Note: the PDK is modified. The flow below ran on IHP SG13G2 with a modified .lib file, in which the cells' delays, pin capacitances and power were randomly rescaled. The results are therefore not those of the original IHP SG13G2. The other PDK files (.lef, .gds, wire RC) are unchanged.

--- src/rtl/markov_predictor.sv ---
// Markov-chain opponent model for the rock-paper-scissors engine: learns how the
// player's last HIST moves predict the next one and plays the move that beats it.
module markov_predictor #(
  parameter int          HIST  = 1,
  parameter int          CNT_W = 8,
  parameter logic [15:0] SEED  = 16'hACE1
) (
  input  logic       clock,
  input  logic       reset,
  input  logic       clear,
  input  logic       move_valid,
  input  logic [1:0] move_in,
  output logic       move_ready,
  output logic       choice_valid,
  output logic [1:0] choice,
  output logic [1:0] predicted,
  output logic       bad_move,
  output logic       busy
);

  localparam int               CTX_W     = 2 * HIST;
  localparam int               ROWS      = 4 ** HIST;
  localparam logic [CNT_W-1:0] CNT_MAX   = '1;
  localparam logic [1:0]       WARM_FULL = 2'(HIST);

  typedef enum logic [2:0] {
    S_INIT,
    S_IDLE,
    S_UPD,
    S_PRED,
    S_OUT
  } state_t;

  state_t           state;
  logic [CTX_W:0]   row_ptr;   // top bit set once every row has been zeroed
  logic [CTX_W-1:0] history;
  logic [1:0]       warm;
  logic [15:0]      lfsr;
  logic [1:0]       move_q;

  logic [CNT_W-1:0] cnt_tab [ROWS][3];
  logic [CNT_W-1:0] row_cur [3];
  logic [CNT_W-1:0] row_upd [3];
  logic [1:0]       rand3;
  logic [1:0]       pred_c;
  logic [1:0]       choice_c;

  // The same row read serves both UPD (old context) and PRED (new context).
  // NOTE: every always_comb output gets a value on every path (defaults first), so no latches.
  always_comb begin
    for (int i = 0; i < 3; i++) begin
      row_cur[i] = cnt_tab[history][i];
    end
    for (int i = 0; i < 3; i++) begin
      row_upd[i] = (row_cur[move_q] == CNT_MAX) ? (row_cur[i] >> 1) : row_cur[i];
    end
    row_upd[move_q] = row_upd[move_q] + 1'b1;
  end

  always_comb begin
    rand3  = (lfsr[1:0] == 2'd3) ? 2'd0 : lfsr[1:0];
    pred_c = rand3;
    if (warm == WARM_FULL) begin
      if (row_cur[0] > row_cur[1] && row_cur[0] > row_cur[2])      pred_c = 2'd0;
      else if (row_cur[1] > row_cur[0] && row_cur[1] > row_cur[2]) pred_c = 2'd1;
      else if (row_cur[2] > row_cur[0] && row_cur[2] > row_cur[1]) pred_c = 2'd2;
      else if (row_cur[0] == row_cur[1] && row_cur[1] == row_cur[2]) pred_c = rand3;
      else if (row_cur[0] == row_cur[1]) pred_c = lfsr[0] ? 2'd1 : 2'd0;
      else if (row_cur[0] == row_cur[2]) pred_c = lfsr[0] ? 2'd2 : 2'd0;
      else                               pred_c = lfsr[0] ? 2'd2 : 2'd1;
    end
    choice_c = (pred_c == 2'd2) ? 2'd0 : pred_c + 2'd1;
  end

  // NOTE: the table has no reset; INIT zeroes it one row per cycle so it can map to RAM.
  always_ff @(posedge clock) begin
    if (state == S_INIT && !row_ptr[CTX_W]) begin
      for (int i = 0; i < 3; i++) cnt_tab[row_ptr[CTX_W-1:0]][i] <= '0;
    end else if (state == S_UPD && warm == WARM_FULL) begin
      for (int i = 0; i < 3; i++) cnt_tab[history][i] <= row_upd[i];
    end
  end

  // NOTE: sequential state uses non-blocking assignments only, so every block sees pre-edge values.
  always_ff @(posedge clock or posedge reset) begin
    if (reset) begin
      state        <= S_INIT;
      row_ptr      <= '0;
      history      <= '0;
      warm         <= '0;
      lfsr         <= SEED;
      move_q       <= '0;
      move_ready   <= 1'b0;
      choice_valid <= 1'b0;
      choice       <= '0;
      predicted    <= '0;
      bad_move     <= 1'b0;
      busy         <= 1'b0;
    end else begin
      lfsr         <= {lfsr[14:0], lfsr[15] ^ lfsr[13] ^ lfsr[12] ^ lfsr[10]};
      choice_valid <= 1'b0;
      bad_move     <= 1'b0;
      if (clear) begin
        state      <= S_INIT;
        row_ptr    <= '0;
        history    <= '0;
        warm       <= '0;
        move_ready <= 1'b0;
        busy       <= 1'b1;
      end else begin
        unique case (state)
          S_INIT: begin
            if (row_ptr[CTX_W]) begin
              state      <= S_IDLE;
              busy       <= 1'b0;
              move_ready <= 1'b1;
            end else begin
              row_ptr <= row_ptr + 1'b1;
              busy    <= 1'b1;
            end
          end
          S_IDLE: begin
            if (move_valid && move_ready) begin
              if (move_in == 2'd3) begin
                bad_move <= 1'b1;
              end else begin
                move_q     <= move_in;
                move_ready <= 1'b0;
                state      <= S_UPD;
              end
            end
          end
          S_UPD: begin
            history <= CTX_W'({history, move_q});
            if (warm != WARM_FULL) warm <= warm + 2'd1;
            state <= S_PRED;
          end
          S_PRED: begin
            predicted    <= pred_c;
            choice       <= choice_c;
            choice_valid <= 1'b1;
            state        <= S_OUT;
          end
          S_OUT: begin
            move_ready <= 1'b1;
            state      <= S_IDLE;
          end
          default: state <= S_INIT;
        endcase
      end
    end
  end

endmodule

--- config.mk ---
export PLATFORM = ihp-sg13g2
export DESIGN_NAME = markov_predictor
export DESIGN_NICKNAME = d
export VERILOG_FILES = /design/src/rtl/markov_predictor.sv
export SDC_FILE = /design/constraint.sdc
export NUM_CORES = 1
export LEC_CHECK = 0
export BUFFER_PORTS_ARGS = -buffer_cell sg13g2_buf_1
export CORE_MARGIN = 30
export CORE_UTILIZATION = 45
export CTS_CLUSTER_SIZE = 6
export DETAILED_ROUTE_END_ITERATION = 16
export LIB_FILES = /design/modified/sg13g2_stdcell_typ_1p20V_25C.lib
export PLACE_DENSITY = 0.66
export SKIP_LAST_GASP = 1
export SLEW_MARGIN = 20
export SYNTH_ARGS = -nofsm -noshare
export SYNTH_HDL_FRONTEND = slang
export SYNTH_SLANG_ARGS = --single-unit
--- constraint.sdc ---
create_clock -name clock -period 1.5 [get_ports clock]
set_clock_uncertainty 0.05 [all_clocks]
set_input_delay 0.3 -clock clock [delete_from_list [all_inputs] [get_ports clock]]
set_output_delay 0.3 -clock clock [all_outputs]
set_load 0.02 [all_outputs]
--- ihp-sg13g2_excerpts/config.mk ---
# Excerpt of ihp-sg13g2/config.mk
# The design's config.mk overrides what is set with ?=.
export DONT_USE_CELLS += \
sg13g2_lgcp_1 \
sg13g2_sighold \
sg13g2_slgcp_1 \
sg13g2_dfrbp_2
export CORE_MARGIN ?= 17.5
export PLACE_DENSITY ?= 0.65
export MIN_ROUTING_LAYER    ?= Metal2
export MAX_ROUTING_LAYER    ?= Metal5
--- ihp-sg13g2_excerpts/tech.lef ---
# Excerpt of ihp-sg13g2/lef/sg13g2_tech.lef
LAYER Metal2
  TYPE ROUTING ;
  DIRECTION VERTICAL ;
  PITCH 0.48 ;
  WIDTH 0.20 ;
END Metal2
LAYER Metal3
  TYPE ROUTING ;
  DIRECTION HORIZONTAL ;
  PITCH 0.42 ;
  WIDTH 0.20 ;
END Metal3
LAYER Metal4
  TYPE ROUTING ;
  DIRECTION VERTICAL ;
  PITCH 0.48 ;
  WIDTH 0.20 ;
END Metal4
LAYER Metal5
  TYPE ROUTING ;
  DIRECTION HORIZONTAL ;
  PITCH 0.42 ;
  WIDTH 0.20 ;
END Metal5
# Excerpt of ihp-sg13g2/lef/sg13g2_stdcell.lef
SITE CoreSite
  CLASS CORE ;
  SIZE 0.48 BY 3.78 ;
END CoreSite
--- ihp-sg13g2_excerpts/setRC.tcl ---
# Excerpt of ihp-sg13g2/setRC.tcl
# kohm/um and pF/um, for estimates until the routed wires are extracted.
set_layer_rc -layer Metal2 -resistance 2.53519E-03 -capacitance 1.69121E-04
set_layer_rc -layer Metal3 -resistance 1.54329E-03 -capacitance 1.82832E-04
set_layer_rc -layer Metal4 -resistance 6.31424E-04 -capacitance 1.66454E-04
set_layer_rc -layer Metal5 -resistance 6.84051E-04 -capacitance 8.57431E-05
set_wire_rc -signal -resistance 2.07259E-03 -capacitance 1.73072E-04
set_wire_rc -clock -resistance 2.48603E-03 -capacitance 1.44812E-04
--- ihp-sg13g2_excerpts/modified/cells.lib ---
/* modified .lib (not the original values) */
/* Excerpt of the modified library that the flow read. It holds, for a selection of cell families,
   the type with the most instances after synthesis (run 1). It also covers part of the worst setup
   path after layout (run 1). Delay tables are given for some arcs of that path, cut to the rows and
   columns near its slews and loads. Where several tables fit an arc's edges, the slowest sets its
   delay; tables that set no delay on this path are left out. Further tables are examples, with
   their first few index points only. Other cells, attributes and tables are omitted. */
/* /design/modified/sg13g2_stdcell_typ_1p20V_25C.lib (modified) */
library (sg13g2_stdcell_typ_1p20V_25C) {
  delay_model : table_lookup;
  capacitive_load_unit (1,pf);
  leakage_power_unit : "1pW";
  time_unit : "1ns";
  voltage_unit : "1V";
  input_threshold_pct_fall : 50;
  input_threshold_pct_rise : 50;
  nom_voltage : 1.2;
  output_threshold_pct_fall : 50;
  output_threshold_pct_rise : 50;
  slew_lower_threshold_pct_fall : 20;
  slew_lower_threshold_pct_rise : 20;
  slew_upper_threshold_pct_fall : 80;
  slew_upper_threshold_pct_rise : 80;
  power_lut_template (POWER_7x7ds1) {
    variable_1 : input_transition_time;
    variable_2 : total_output_net_capacitance;
  }
  lu_table_template (TIMING_DELAY_7x7ds1) {
    variable_1 : input_net_transition;
    variable_2 : total_output_net_capacitance;
  }
  power_lut_template (passive_POWER_7x1ds1) {
    variable_1 : input_transition_time;
  }
  cell (sg13g2_a22oi_1) {
    area : 10.8486;
    cell_leakage_power : 197.188;
    pin (Y) {
      direction : "output";
      function : "!((A1*A2)+(B1*B2))";
      max_capacitance : 0.3;
      timing () {
        related_pin : "B1";
        timing_sense : negative_unate;
        timing_type : combinational;
        when : "(A1 * !A2)";
        cell_fall (TIMING_DELAY_7x7ds1) {
          index_1 ("0.0186, 0.0966, 0.174");
          index_2 ("0.001, 0.0234");
          values ( \
            "0.0204305, 0.068912", \
            "0.0338384, 0.088283", \
            "0.0419898, 0.104705" \
          );
        }
      }
    }
    pin (A1) {
      direction : "input";
      capacitance : 0.00313465;
      rise_capacitance : 0.00311138;
      fall_capacitance : 0.00315792;
    }
    pin (A2) {
      direction : "input";
      capacitance : 0.00312665;
      rise_capacitance : 0.00317853;
      fall_capacitance : 0.00307477;
    }
    pin (B1) {
      direction : "input";
      capacitance : 0.00306825;
      rise_capacitance : 0.0032068;
      fall_capacitance : 0.00292971;
    }
    pin (B2) {
      direction : "input";
      capacitance : 0.00304554;
      rise_capacitance : 0.00310958;
      fall_capacitance : 0.00298152;
    }
  }
  cell (sg13g2_and2_1) {
    area : 9.072;
    cell_leakage_power : 176.141;
    pin (X) {
      direction : "output";
      function : "(A*B)";
      max_capacitance : 0.3;
      timing () {
        related_pin : "A";
        timing_sense : positive_unate;
        timing_type : combinational;
        cell_rise (TIMING_DELAY_7x7ds1) {
          index_1 ("0.0186, 0.0966");
          index_2 ("0.001, 0.0234");
          values ( \
            "0.0643086, 0.13103", \
            "0.0955326, 0.163198" \
          );
        }
      }
    }
    pin (A) {
      direction : "input";
      capacitance : 0.00264426;
      rise_capacitance : 0.00264614;
      fall_capacitance : 0.00264237;
    }
    pin (B) {
      direction : "input";
      capacitance : 0.00263756;
      rise_capacitance : 0.00269308;
      fall_capacitance : 0.00258205;
    }
  }
  cell (sg13g2_buf_1) {
    area : 7.2576;
    cell_leakage_power : 225.047;
    pin (X) {
      direction : "output";
      function : "A";
      max_capacitance : 0.3;
      timing () {
        related_pin : "A";
        timing_sense : positive_unate;
        timing_type : combinational;
        cell_fall (TIMING_DELAY_7x7ds1) {
          index_1 ("0.0186, 0.0966");
          index_2 ("0.001, 0.0234");
          values ( \
            "0.030565, 0.0625768", \
            "0.0495792, 0.0824389" \
          );
        }
      }
    }
    pin (A) {
      direction : "input";
      capacitance : 0.00199178;
      rise_capacitance : 0.0020176;
      fall_capacitance : 0.00196596;
    }
  }
  cell (sg13g2_dfrbpq_1) {
    area : 48.9888;
    cell_leakage_power : 1296.71;
    pin (Q) {
      direction : "output";
      function : "IQ";
      max_capacitance : 0.3;
    }
    pin (CLK) {
      direction : "input";
      capacitance : 0.00235423;
      rise_capacitance : 0.00252395;
      fall_capacitance : 0.00215622;
      internal_power () {
        rise_power (passive_POWER_7x1ds1) {
          index_1 ("0.0186, 0.0966, 0.174");
          values ( \
            "0.00640714, 0.00618309, 0.0061984" \
          );
        }
      }
    }
    pin (D) {
      direction : "input";
      capacitance : 0.00120668;
      rise_capacitance : 0.0011981;
      fall_capacitance : 0.00121526;
    }
    pin (RESET_B) {
      direction : "input";
      capacitance : 0.00432366;
      rise_capacitance : 0.0043321;
      fall_capacitance : 0.00431662;
    }
    ff (IQ,IQN) {
      clear : "RESET_B'";
      clocked_on : "CLK";
      next_state : "D";
    }
  }
  cell (sg13g2_dfrbpq_2) {
    area : 50.8032;
    pin (Q) {
      direction : "output";
      function : "IQ";
      max_capacitance : 0.6;
      timing () {
        related_pin : "CLK";
        timing_sense : non_unate;
        timing_type : rising_edge;
        cell_fall (TIMING_DELAY_7x7ds1) {
          index_1 ("0.0186, 0.0966");
          index_2 ("0.001, 0.0468, 0.078");
          values ( \
            "0.116757, 0.160418, 0.18496", \
            "0.143061, 0.186672, 0.21124" \
          );
        }
      }
    }
    pin (CLK) {
      direction : "input";
      capacitance : 0.0023622;
      rise_capacitance : 0.00253221;
      fall_capacitance : 0.00216385;
    }
    pin (D) {
      direction : "input";
      capacitance : 0.00120979;
      rise_capacitance : 0.00120133;
      fall_capacitance : 0.00121825;
    }
    pin (RESET_B) {
      direction : "input";
      capacitance : 0.00436111;
      rise_capacitance : 0.00436992;
      fall_capacitance : 0.00435378;
    }
    ff (IQ,IQN) {
      clear : "RESET_B'";
      clocked_on : "CLK";
      next_state : "D";
    }
  }
  cell (sg13g2_inv_1) {
    area : 5.4432;
    cell_leakage_power : 143.647;
    pin (Y) {
      direction : "output";
      function : "!(A)";
      max_capacitance : 0.3;
      timing () {
        related_pin : "A";
        timing_sense : negative_unate;
        timing_type : combinational;
        cell_rise (TIMING_DELAY_7x7ds1) {
          index_1 ("0.0186, 0.0966, 0.174");
          index_2 ("0.001, 0.0234");
          values ( \
            "0.0115162, 0.0475423", \
            "0.0223067, 0.0713322", \
            "0.0276972, 0.0901768" \
          );
        }
      }
    }
    pin (A) {
      direction : "input";
      capacitance : 0.00235131;
      rise_capacitance : 0.00239374;
      fall_capacitance : 0.00230888;
    }
  }
  cell (sg13g2_mux2_1) {
    area : 18.144;
    cell_leakage_power : 556.726;
    pin (X) {
      direction : "output";
      function : "(!S*A0)+(S*A1)";
      max_capacitance : 0.3;
      timing () {
        related_pin : "S";
        timing_sense : negative_unate;
        timing_type : combinational;
        when : "(A0 * !A1)";
        cell_fall (TIMING_DELAY_7x7ds1) {
          index_1 ("0.0186, 0.0966");
          index_2 ("0.001, 0.0234, 0.039");
          values ( \
            "0.131677, 0.19445, 0.22877", \
            "0.163392, 0.226097, 0.260534" \
          );
        }
      }
    }
    pin (A0) {
      direction : "input";
      capacitance : 0.00250249;
      rise_capacitance : 0.00254071;
      fall_capacitance : 0.00246427;
    }
    pin (A1) {
      direction : "input";
      capacitance : 0.00259615;
      rise_capacitance : 0.00263421;
      fall_capacitance : 0.00255809;
    }
    pin (S) {
      direction : "input";
      capacitance : 0.00454528;
      rise_capacitance : 0.00458693;
      fall_capacitance : 0.00450363;
    }
  }
  cell (sg13g2_nand2_1) {
    area : 7.2576;
    cell_leakage_power : 107.244;
    pin (Y) {
      direction : "output";
      function : "!(A*B)";
      max_capacitance : 0.3;
      timing () {
        related_pin : "A";
        timing_sense : negative_unate;
        timing_type : combinational;
        cell_rise (TIMING_DELAY_7x7ds1) {
          index_1 ("0.0186, 0.0966");
          index_2 ("0.001, 0.0234, 0.039");
          values ( \
            "0.013858, 0.0529848, 0.0793586", \
            "0.0266604, 0.0790029, 0.106318" \
          );
        }
      }
      internal_power () {
        related_pin : "B";
        rise_power (POWER_7x7ds1) {
          index_1 ("0.0186, 0.0966, 0.174");
          index_2 ("0.001, 0.0234, 0.039");
          values ( \
            "0.00141943, 0.00152679, 0.00150883", \
            "0.00130842, 0.00142773, 0.00143152", \
            "0.00139308, 0.00138286, 0.00140986" \
          );
        }
      }
    }
    pin (A) {
      direction : "input";
      capacitance : 0.00314566;
      rise_capacitance : 0.00319113;
      fall_capacitance : 0.0031002;
    }
    pin (B) {
      direction : "input";
      capacitance : 0.00324615;
      rise_capacitance : 0.00337467;
      fall_capacitance : 0.00311762;
    }
  }
  cell (sg13g2_nor2b_1) {
    area : 9.072;
    cell_leakage_power : 289.173;
    pin (Y) {
      direction : "output";
      function : "!(A+!B_N)";
      max_capacitance : 0.3;
    }
    pin (A) {
      direction : "input";
      capacitance : 0.00315736;
      rise_capacitance : 0.00323717;
      fall_capacitance : 0.00307755;
    }
    pin (B_N) {
      direction : "input";
      capacitance : 0.0024472;
      rise_capacitance : 0.00247982;
      fall_capacitance : 0.0024146;
    }
  }
  cell (sg13g2_nor3_2) {
    area : 16.3296;
    pin (Y) {
      direction : "output";
      function : "!(A+B+C)";
      max_capacitance : 0.6;
      timing () {
        related_pin : "B";
        timing_sense : negative_unate;
        timing_type : combinational;
        cell_rise (TIMING_DELAY_7x7ds1) {
          index_1 ("0.0186, 0.0966, 0.174");
          index_2 ("0.001, 0.0468");
          values ( \
            "0.0614626, 0.255925", \
            "0.0847814, 0.283564", \
            "0.0986147, 0.308441" \
          );
        }
      }
    }
    pin (A) {
      direction : "input";
      capacitance : 0.00622047;
      rise_capacitance : 0.00614942;
      fall_capacitance : 0.00629151;
    }
    pin (B) {
      direction : "input";
      capacitance : 0.00621194;
      rise_capacitance : 0.00621016;
      fall_capacitance : 0.00621372;
    }
    pin (C) {
      direction : "input";
      capacitance : 0.0060176;
      rise_capacitance : 0.0062026;
      fall_capacitance : 0.00583258;
    }
  }
  cell (sg13g2_o21ai_1) {
    area : 9.072;
    cell_leakage_power : 201.358;
    pin (Y) {
      direction : "output";
      function : "!((A1+A2)*B1)";
      max_capacitance : 0.3;
      timing () {
        related_pin : "A1";
        timing_sense : negative_unate;
        timing_type : combinational;
        cell_fall (TIMING_DELAY_7x7ds1) {
          index_1 ("0.0186, 0.0966");
          index_2 ("0.001, 0.0234");
          values ( \
            "0.0366107, 0.111693", \
            "0.0578376, 0.139478" \
          );
        }
      }
      internal_power () {
        related_pin : "B1";
        rise_power (POWER_7x7ds1) {
          index_1 ("0.0186, 0.0966");
          index_2 ("0.001, 0.0234, 0.039");
          values ( \
            "0.00162257, 0.00211461, 0.00210731", \
            "0.00147563, 0.00188848, 0.00192582" \
          );
        }
      }
    }
    pin (A1) {
      direction : "input";
      capacitance : 0.00340527;
      rise_capacitance : 0.00349882;
      fall_capacitance : 0.00331171;
    }
    pin (A2) {
      direction : "input";
      capacitance : 0.00337401;
      rise_capacitance : 0.00356282;
      fall_capacitance : 0.0031852;
    }
    pin (B1) {
      direction : "input";
      capacitance : 0.00324173;
      rise_capacitance : 0.00333262;
      fall_capacitance : 0.00315084;
    }
  }
  cell (sg13g2_or2_1) {
    area : 9.072;
    cell_leakage_power : 207.96;
    pin (X) {
      direction : "output";
      function : "(A+B)";
      max_capacitance : 0.3;
      timing () {
        related_pin : "B";
        timing_sense : positive_unate;
        timing_type : combinational;
        cell_rise (TIMING_DELAY_7x7ds1) {
          index_1 ("0.0186, 0.0966, 0.174");
          index_2 ("0.001, 0.0234, 0.039");
          values ( \
            "0.0344459, 0.0777586, 0.106353", \
            "0.0570006, 0.100773, 0.129465", \
            "0.0711434, 0.115472, 0.144057" \
          );
        }
      }
    }
    pin (A) {
      direction : "input";
      capacitance : 0.00204906;
      rise_capacitance : 0.00204122;
      fall_capacitance : 0.0020569;
    }
    pin (B) {
      direction : "input";
      capacitance : 0.00190661;
      rise_capacitance : 0.00194964;
      fall_capacitance : 0.00186357;
    }
  }
  cell (sg13g2_tiehi) {
    area : 7.2576;
    cell_leakage_power : 142.843;
    pin (L_HI) {
      direction : "output";
      function : "1";
    }
  }
  cell (sg13g2_xnor2_1) {
    area : 14.5152;
    cell_leakage_power : 307.732;
    pin (Y) {
      direction : "output";
      function : "!(A^B)";
      max_capacitance : 0.3;
      timing () {
        related_pin : "A";
        timing_sense : non_unate;
        timing_type : combinational;
        cell_rise (TIMING_DELAY_7x7ds1) {
          index_1 ("0.0186, 0.0966, 0.174");
          index_2 ("0.001, 0.0234, 0.039");
          values ( \
            "0.0315497, 0.108121, 0.160281", \
            "0.0475239, 0.126778, 0.17915", \
            "0.0574474, 0.142893, 0.195717" \
          );
        }
      }
    }
    pin (A) {
      direction : "input";
      capacitance : 0.00421634;
      rise_capacitance : 0.00424124;
      fall_capacitance : 0.00419145;
    }
    pin (B) {
      direction : "input";
      capacitance : 0.00381623;
      rise_capacitance : 0.00383221;
      fall_capacitance : 0.00380026;
    }
  }
}
Results with the modified .lib:
======== Cells and area after synthesis (run 1), for the excerpt's cell types ========
cells by type
  library cell                   count  area (um^2)
  nand2_1                        136    987.0
  dfrbpq_1                       131    6,417.5
  o21ai_1                        129    1,170.3
  buf_1                          57     413.7
  mux2_1                         31     562.5
  inv_1                          27     147.0
  nor2b_1                        21     190.5
  a22oi_1                        16     173.6
  or2_1                          16     145.2
  and2_1                         14     127.0
  xnor2_1                        12     174.2
  nor3_2                         2      32.7
  tiehi                          1      7.3
  types not in the excerpt (24)  192    2,923.0
  total                          785    13,471.3

======== Worst setup path after layout (run 1), arc by arc ========
With extracted wires. A load is pins plus wire; the timer also models wire resistance, so a delay can differ from the table's value at that load.
launch
  path kind ............................... reg-to-reg
  launch clock arrival .................... 0.1903 ns
arcs
  library cell  timing arc  transitions   input wire delay (ns)  slew at the input (ns)  fanout  load capacitance (pF)  cell delay (ns)
  dfrbpq_2      CLK -> Q    rise -> fall  0.0000                 0.0132                  2       0.0133                 0.1266
  buf_8         A -> X      fall -> fall  0.0001                 0.0235                  7       0.0436                 0.0464
  buf_1         A -> X      fall -> fall  0.0006                 0.0179                  1       0.0080                 0.0404
  mux4_1        S0 -> X     fall -> rise  0.0001                 0.0196                  2       0.0070                 0.1880
  mux2_1        A0 -> X     rise -> rise  0.0001                 0.0463                  1       0.0041                 0.0947
  a22oi_1       B1 -> Y     rise -> fall  0.0000                 0.0341                  3       0.0126                 0.0486
  or4_1         B -> X      fall -> fall  0.0002                 0.0519                  2       0.0168                 0.1674
  nor3_2        B -> Y      fall -> rise  0.0003                 0.0579                  3       0.0116                 0.1186
  buf_2         A -> X      rise -> rise  0.0002                 0.1034                  3       0.0167                 0.0696
  buf_8         A -> X      rise -> rise  0.0001                 0.0271                  3       0.0188                 0.0388
  buf_8         A -> X      rise -> rise  0.0002                 0.0133                  6       0.0375                 0.0390
  mux2_1        S -> X      rise -> fall  0.0005                 0.0178                  1       0.0047                 0.1417
  o21ai_1       A2 -> Y     fall -> rise  0.0000                 0.0379                  1       0.0030                 0.0630
  or2_1         B -> X      rise -> rise  0.0000                 0.0549                  4       0.0191                 0.0800
  o21ai_1       A1 -> Y     rise -> fall  0.0002                 0.0566                  1       0.0046                 0.0595
at the end point
  data arrival time ....................... 1.5153 ns
  data required time ...................... 1.5543 ns
  setup slack ............................. 0.0389 ns

Results with the modified .lib:
==> flow_summary_export.csv, run 1 <==
group,metric,value,unit
drt,num_vias,5779,
drt,metal3_length,10800,µm
sta,fin_crit_sh,97.4,%
finish,layout-drive-gt1-share,9.93,%
sta,setup_viol,0,
pwr,p_leak,2200,nW
logic_synthesis,ys.flop_type,"dfrbpq_1",
clock_tree,htreeDepth,5,
drt,wl_metal2,12800,µm
die,fp.dieH,233,µm
setup_path,start_kind,"register",
finish,layout_commonest_cell,"nand2_1",
die,die-area,0.0543,mm²
setup_path,crit_type,"reg2reg",
logic_synthesis,yosysWarnings,1,
placed_design,gp_congestion,0.478,
run_status,status,"complete, but fails checks",
clock_tree,clkTransAtPathRegs,0.01,ns
finish,final_cells,987,
setup_path,crit_family,"multiplexers",
placed_design,dpl.hpwl,17900,µm
logic_synthesis,synth.ff_latch_count,131,
setup_path,cpMaxStageDelayCell,"mux4_1",
clock_tree,cts_tree,"done",
finish,final_cell_mix,"136 x nand2_1, 130 x dfrbpq_1, 129 x o21ai_1, 111 x buf_1, 96 x tiehi",
setup_path,cp_num_buf_inv,5,
finish,areaGrowthSynthToFinish,19.0,%
logic_synthesis,synth.distinct_cells,37,
finish,n_fill_cell,1606,
global_routing,grt.total_usage,6.05,%
sta,rsz0062_at_grt,"yes",
drt,wl_per_cell,24.6,µm
min_path,worstHoldPathType,"reg2reg",
finish,regArea,0.00642,mm²
drt,initialDrtViolationCount,242,
drt,dr_wl_metal4,692,µm
setup_path,crit_arrival,1.52,ns
sta,max_slew.worst_pin.slew,0.312,ns
global_routing,grt_pass1_vias,5929,
die,ios,14,
logic_synthesis,syn_area,0.0135,mm²
pwr,p_per_area,469,mW/mm²
flow_run,maxCapViolations,0,
run_status,violations,"max-fanout violations",
logic_synthesis,synth_seq_area_share,47.6,%
sta,post-route-min-period,1.46,ns
placed_design,placed_cells,915,
finish,fin_nets,992,
placed_design,portBuffers,13,
global_routing,grt_max_degree,17,
setup_path,crit_chain,"buf_8, buf_1, mux4_1, mux2_1, a22oi_1, or4_1, nor3_2, buf_2, buf_8, buf_8, mux2_1, o21ai_1, or2_1, o21ai_1",
pwr,power,7.52,mW
global_routing,grt_antenna_before_repair,0,
logic_synthesis,syn_area_per_cell,17.2,µm²
clock_tree,clk_latency,0.19,ns
setup_path,crit_top_cell,"buf_8",
global_routing,grt_overflow,0,
finish,finalInstanceArea,0.0160,mm²
placed_design,placed_area,0.0142,mm²
sta,drv_slew,0,
finish,diodes,0,
drt,drc_errors,0,
setup_path,required,1.55,ns
die,rows,45,
clock_tree,numCtsBuffers,49,
pwr,peakVddDrop,10.2,mV
sta,drv_fanout,1,
drt,first_pass_iters,4,
die,nWellTaps,0,
die,core,0.0293,mm²
die,initial_core_util,46.0,%
sta,fin_hold_ws,0.0807,ns
sta,hold_viol_final,0,
drt,totalWireLength,24300,µm
sta,max_freq,684,MHz
finish,multi_input_area,0.00593,mm²
sta,relSlewSlack,87.6,%
drt,ant_nets,0,
clock_tree,cts_buffer_depth,3,
drt,vias_per_cell,5.86,
global_routing,grt_pass1_wl,38300,µm
clock_tree,cts_num_sinks,131,
clock_tree,cts_root_buf,"buf_8",
die,die_w,233,µm
logic_synthesis,syn_inst,785,
setup_path,worstSetupEndpointType,"register",
setup_path,critPathMaxFanout,7,
setup_path,slowest_delay,0.19,ns
[Yosys cell counts, drive strengths merged (7+ instances only)]
cell type  number  area, µm²
a221oi          8        116
o21ai         129       1170
xor2           12        174
nor2           21        163
dfrbpq        131       6420
nor3           11        114
xnor2          12        174
and2           14        127
nand3          10       90.7
or2            16        145
buf            88        987
inv            29        165
or3             7       88.9
a21oi          15        136
mux4           24        914
nand2         138       1010
mux2           31        562
a21o            8        102
nor2b          21        191
nand2b         25        232
a22oi          16        174
[path summary, 6_finish.rpt]
| check | depth (start not counted) | from | slack [ns] | end |
|---|---|---|---|---|
| worst max register to register | 14 | history[0] | 0.04 | cnt_tab[1][18] |
| min in group asynchronous | 2 | reset | 0.24 | lfsr[11] |
| worst min-delay path | 0 | lfsr[6] | 0.08 | lfsr[7] |
| worst min register to register | 0 | lfsr[6] | 0.08 | lfsr[7] |
| max in group asynchronous | 3 | reset | 1.01 | warm[0] |
| worst max-delay path | 14 | history[0] | 0.04 | cnt_tab[1][18] |
[logic make-up (layout without fill, tap and decap cells)]
| logic type | after synthesis | count (layout) | share of synthesized area (%) |
|---|---|---|---|
| and+or+nand+nor | 281 | 281 | 17.6 |
| AOI/OAI and AO/OA | 176 | 176 | 12.6 |
| DFF | 131 | 131 | 47.6 |
| buffers and inverters | 117 | 224 | 8.55 |
| muxes | 55 | 55 | 11.0 |
| xor gates and xnor gates | 24 | 24 | 2.59 |
| other | 1 | 96 | 0.0539 |
[flip-flops by register name, summed over array words and instances, names as in the netlist]
register / cells
move_q: 2
move_ready: 1
lfsr: 16
choice_valid: 1
cnt_tab: 96
predicted: 2
choice: 1
bad_move: 1
warm: 2
state: 3
history: 2
busy: 1
row_ptr: 3
[layout make-up]
class | instances | share of cell area [%]
Clock buffer | 49 | 9.38
Multi-Input combinational cell | 536 | 37.0
Tie cell | 96 | 4.34
Clock inverter | 3 | 0.102
Sequential cell | 131 | 40.0
Timing Repair Buffer | 143 | 8.15
Inverter | 29 | 1.03
[routing by layer]
layer / part of all wire (%) / GRT usage (%) / up-vias
Metal5: 0 / 0 / -
Metal4: 2.9 / 0.120 / 0
Metal2: 53 / 14.8 / 2601
Metal3: 44 / 9.82 / 88
Metal1: - / - / 3090
[per-stage QoR]
step | setup WS (ns) | utilization [%] | setup TNS (ns)
after floorplan | 0.122 | - | 0
after global placement | 0.0391 | 48.5 | 0
after detailed placement | 0.0147 | 48.5 | 0
after CTS | 0.00321 | 53.7 | 0
after global routing | -0.0491 | 54.7 | -1.10
final | 0.0389 | 54.7 | 0
[where the power goes]
part           switching (mW)  total, mW  internal [mW]
clock                    1.17       3.56           2.39
sequential             0.0459       2.83           2.78
combinational           0.792       1.13          0.341
[timing repair]
action,4_1_cts,5_1_grt
setup buffers,0,20
hold buffers,0,0
resized for setup,0,19
endpoints found under the setup margin,0,80
(Power assumes the default switching activity.)
==> run 2, diff against run 1 <==
- ABC_CLOCK_PERIOD_IN_PS: unset -> 1600
- clock period: 1.5 -> 1.6 ns (I/O delays scaled with it)
Results with the modified .lib:
==> run 2 against run 1 <==
Effect of this change:
- the run still ends with max-fanout violations unresolved
- first-iteration DRC count up 22%
- wire length decreased by 3.5%
- worst hold slack barely moved
- flip-flop and latch count stayed put
- cell count is 2.2% lower
- via count increased by 0.93%
- worst setup slack better by 0.068 ns
- maximum frequency down 2.2%
- sequential power shrank 6%
- non-clock buffer count down 22
- critical endpoint is now cnt_tab[0][13]
- largest cell class unchanged
- largest power group unchanged
- highest routed layer is now Metal5
==> flow_summary_export.csv, run 2 (synthesis results as in run 1) <==
group,metric,value,unit
run_status,status,"complete, but fails checks",
run_status,violations,"max-fanout violations",
drt,wl_per_cell,24.2,µm
flow_run,maxCapViolations,0,
setup_path,start_kind,"register",
setup_path,worstSetupEndpointType,"register",
sta,drv_slew,0,
setup_path,slowest_delay,0.19,ns
placed_design,dpl.hpwl,17500,µm
sta,hold_viol_final,0,
die,core,0.0293,mm²
setup_path,cp_num_buf_inv,4,
global_routing,grt_pass1_wl,38000,µm
finish,reg_top3,"cnt_tab (96), lfsr (16)",
die,nWellTaps,0,
finish,regMostFlops,"cnt_tab",
pwr,p_leak,2260,nW
clock_tree,cts_tree,"done",
finish,largest_reg_flops,96,
die,ios,14,
drt,initialDrtViolationCount,296,
setup_path,crit_chain,"buf_8, buf_2, mux4_1, mux2_1, a22oi_1, or4_1, nor3_2, buf_1, buf_2, mux2_1, mux2_1, nand2_2, o21ai_1",
drt,num_vias,5833,
sta,setup_ws,0.107,ns
sta,setup_viol,0,
finish,final_cell_mix,"136 x nand2_1, 130 x dfrbpq_1, 129 x o21ai_1, 99 x buf_1, 96 x tiehi",
sta,post-route-min-period,1.49,ns
global_routing,grt_antenna_before_repair,0,
clock_tree,ctsHoldBuffers,0,
drt,wl_metal2,12000,µm
global_routing,grt_pass1_vias,6066,
clock_tree,cts_buffer_depth,3,
min_path,min_path_cells,0,
finish,diodes,0,
drt,totalWireLength,23400,µm
sta,tns,0,ns
drt,dr_wl_metal4,522,µm
clock_tree,htreeDepth,5,
setup_path,reg2reg_from,"history[0]",
setup_path,crit_type,"reg2reg",
global_routing,grt.total_usage,5.95,%
drt,vias_per_cell,6.04,
drt,ant_nets,0,
global_routing,grt_overflow,0,
min_path,min_from,"lfsr[3]",
setup_path,ff2ff_path_depth,13,
finish,areaGrowthSynthToFinish,16.6,%
clock_tree,clkTransAtPathRegs,0.02,ns
setup_path,critPathMaxFanout,8,
setup_path,required,1.65,ns
die,die_w,233,µm
sta,fin_crit_sh,93.3,%
sta,drv_fanout,1,
finish,layout_commonest_cell,"nand2_1",
setup_path,crit_arrival,1.54,ns
sta,max_slew.worst_pin.slew,0.268,ns
setup_path,crit_top_cell,"mux2_1",
setup_path,rr_endpoint,"cnt_tab[0][13]",
die,rows,45,
min_path,min_to,"lfsr[4]",
die,die-area,0.0543,mm²
sta,rsz0062_at_grt,"no",
sta,max_freq,670,MHz
pwr,peakVddDrop,12.4,mV
clock_tree,numCtsBuffers,49,
drt,metal3_length,10800,µm
pwr,p_per_area,447,mW/mm²
finish,layout-drive-gt1-share,8.70,%
placed_design,portBuffers,13,
clock_tree,clk_latency,0.20,ns
sta,relSlewSlack,89.3,%
setup_path,ff2ff_setup_slack,0.11,ns
clock_tree,cts_num_sinks,131,
min_path,worstHoldPathType,"reg2reg",
finish,fin_nets,970,
die,fp.dieH,233,µm
placed_design,place_ws,0.0209,ns
drt,first_pass_iters,4,
drt,drc_errors,0,
clock_tree,cts_root_buf,"buf_8",
global_routing,grt_max_degree,17,
setup_path,cpMaxStageDelayCell,"mux4_1",
die,initial_core_util,46.0,%
setup_path,crit_family,"multiplexers",
placed_design,gp_congestion,0.467,
==> run 2: final cells by class <==
class | instances | area, µm²
Multi-Input combinational cell | 536 | 5900
Clock buffer | 49 | 1500
Inverter | 29 | 165
Clock inverter | 3 | 16.3
Tie cell | 96 | 697
Timing Repair Buffer | 121 | 1010
Fill cell | 1582 | 13600
Sequential cell | 131 | 6420
==> run 2: metrics by stage <==
step	hold WS, ns	cell area (µm²)	std cells	utilization (%)	total power [mW]
2_1_floorplan	0.0770	14200	880	-	3.30
3_3_place_gp	0.0781	14100	906	48.2	3.69
3_5_place_dp	0.0790	14100	906	48.2	3.70
4_1_cts	0.0820	15700	960	53.4	7.07
5_1_grt	0.0841	15700	965	53.6	7.37
6_report	0.0807	15700	965	53.6	7.02
==> run 2: repair_timing <==
item | CTS | global route
resized for setup | 0 | 6
setup endpoints to repair | 1 | 35
setup buffers | 2 | 5
pin swaps | 0 | 5
==> run 2: power by group <==
group / internal, mW / switching (mW)
Sequential: 2.61 / 0.0442
Clock: 2.24 / 1.08
Combinational: 0.309 / 0.731
Total: 5.16 / 1.86
==> run 2: worst max path at each step <==
stage / start / endpoint / slack (ns) / cells after the start
2_1_floorplan: history[0] / cnt_tab[0][11] / 0.22 / 16
3_3_place_gp: history[0] / cnt_tab[1][4] / 0.08 / 13
3_5_place_dp: history[0] / cnt_tab[0][13] / 0.02 / 12
4_1_cts: history[0] / cnt_tab[0][13] / 0.07 / 11
5_1_grt: history[0] / cnt_tab[1][20] / 0.005 / 13
6_report: history[0] / cnt_tab[0][13] / 0.11 / 13
==> run 2: per-layer routing <==
metal	GRT usage, %	part of all wire [%]
Metal5	0	0.081
Metal4	0.0800	2.2
Metal3	10.0	46
Metal2	14.1	51
==> run 2: worst reg2reg max path, delay by kind of cell (launching register included) <==
kind	cells	stage delay, ns
muxes	4	0.57
AOI/OAI and AO/OA	2	0.10
DFF	1	0.13
buffers and inverters	4	0.22
and+or+nand+nor	3	0.32
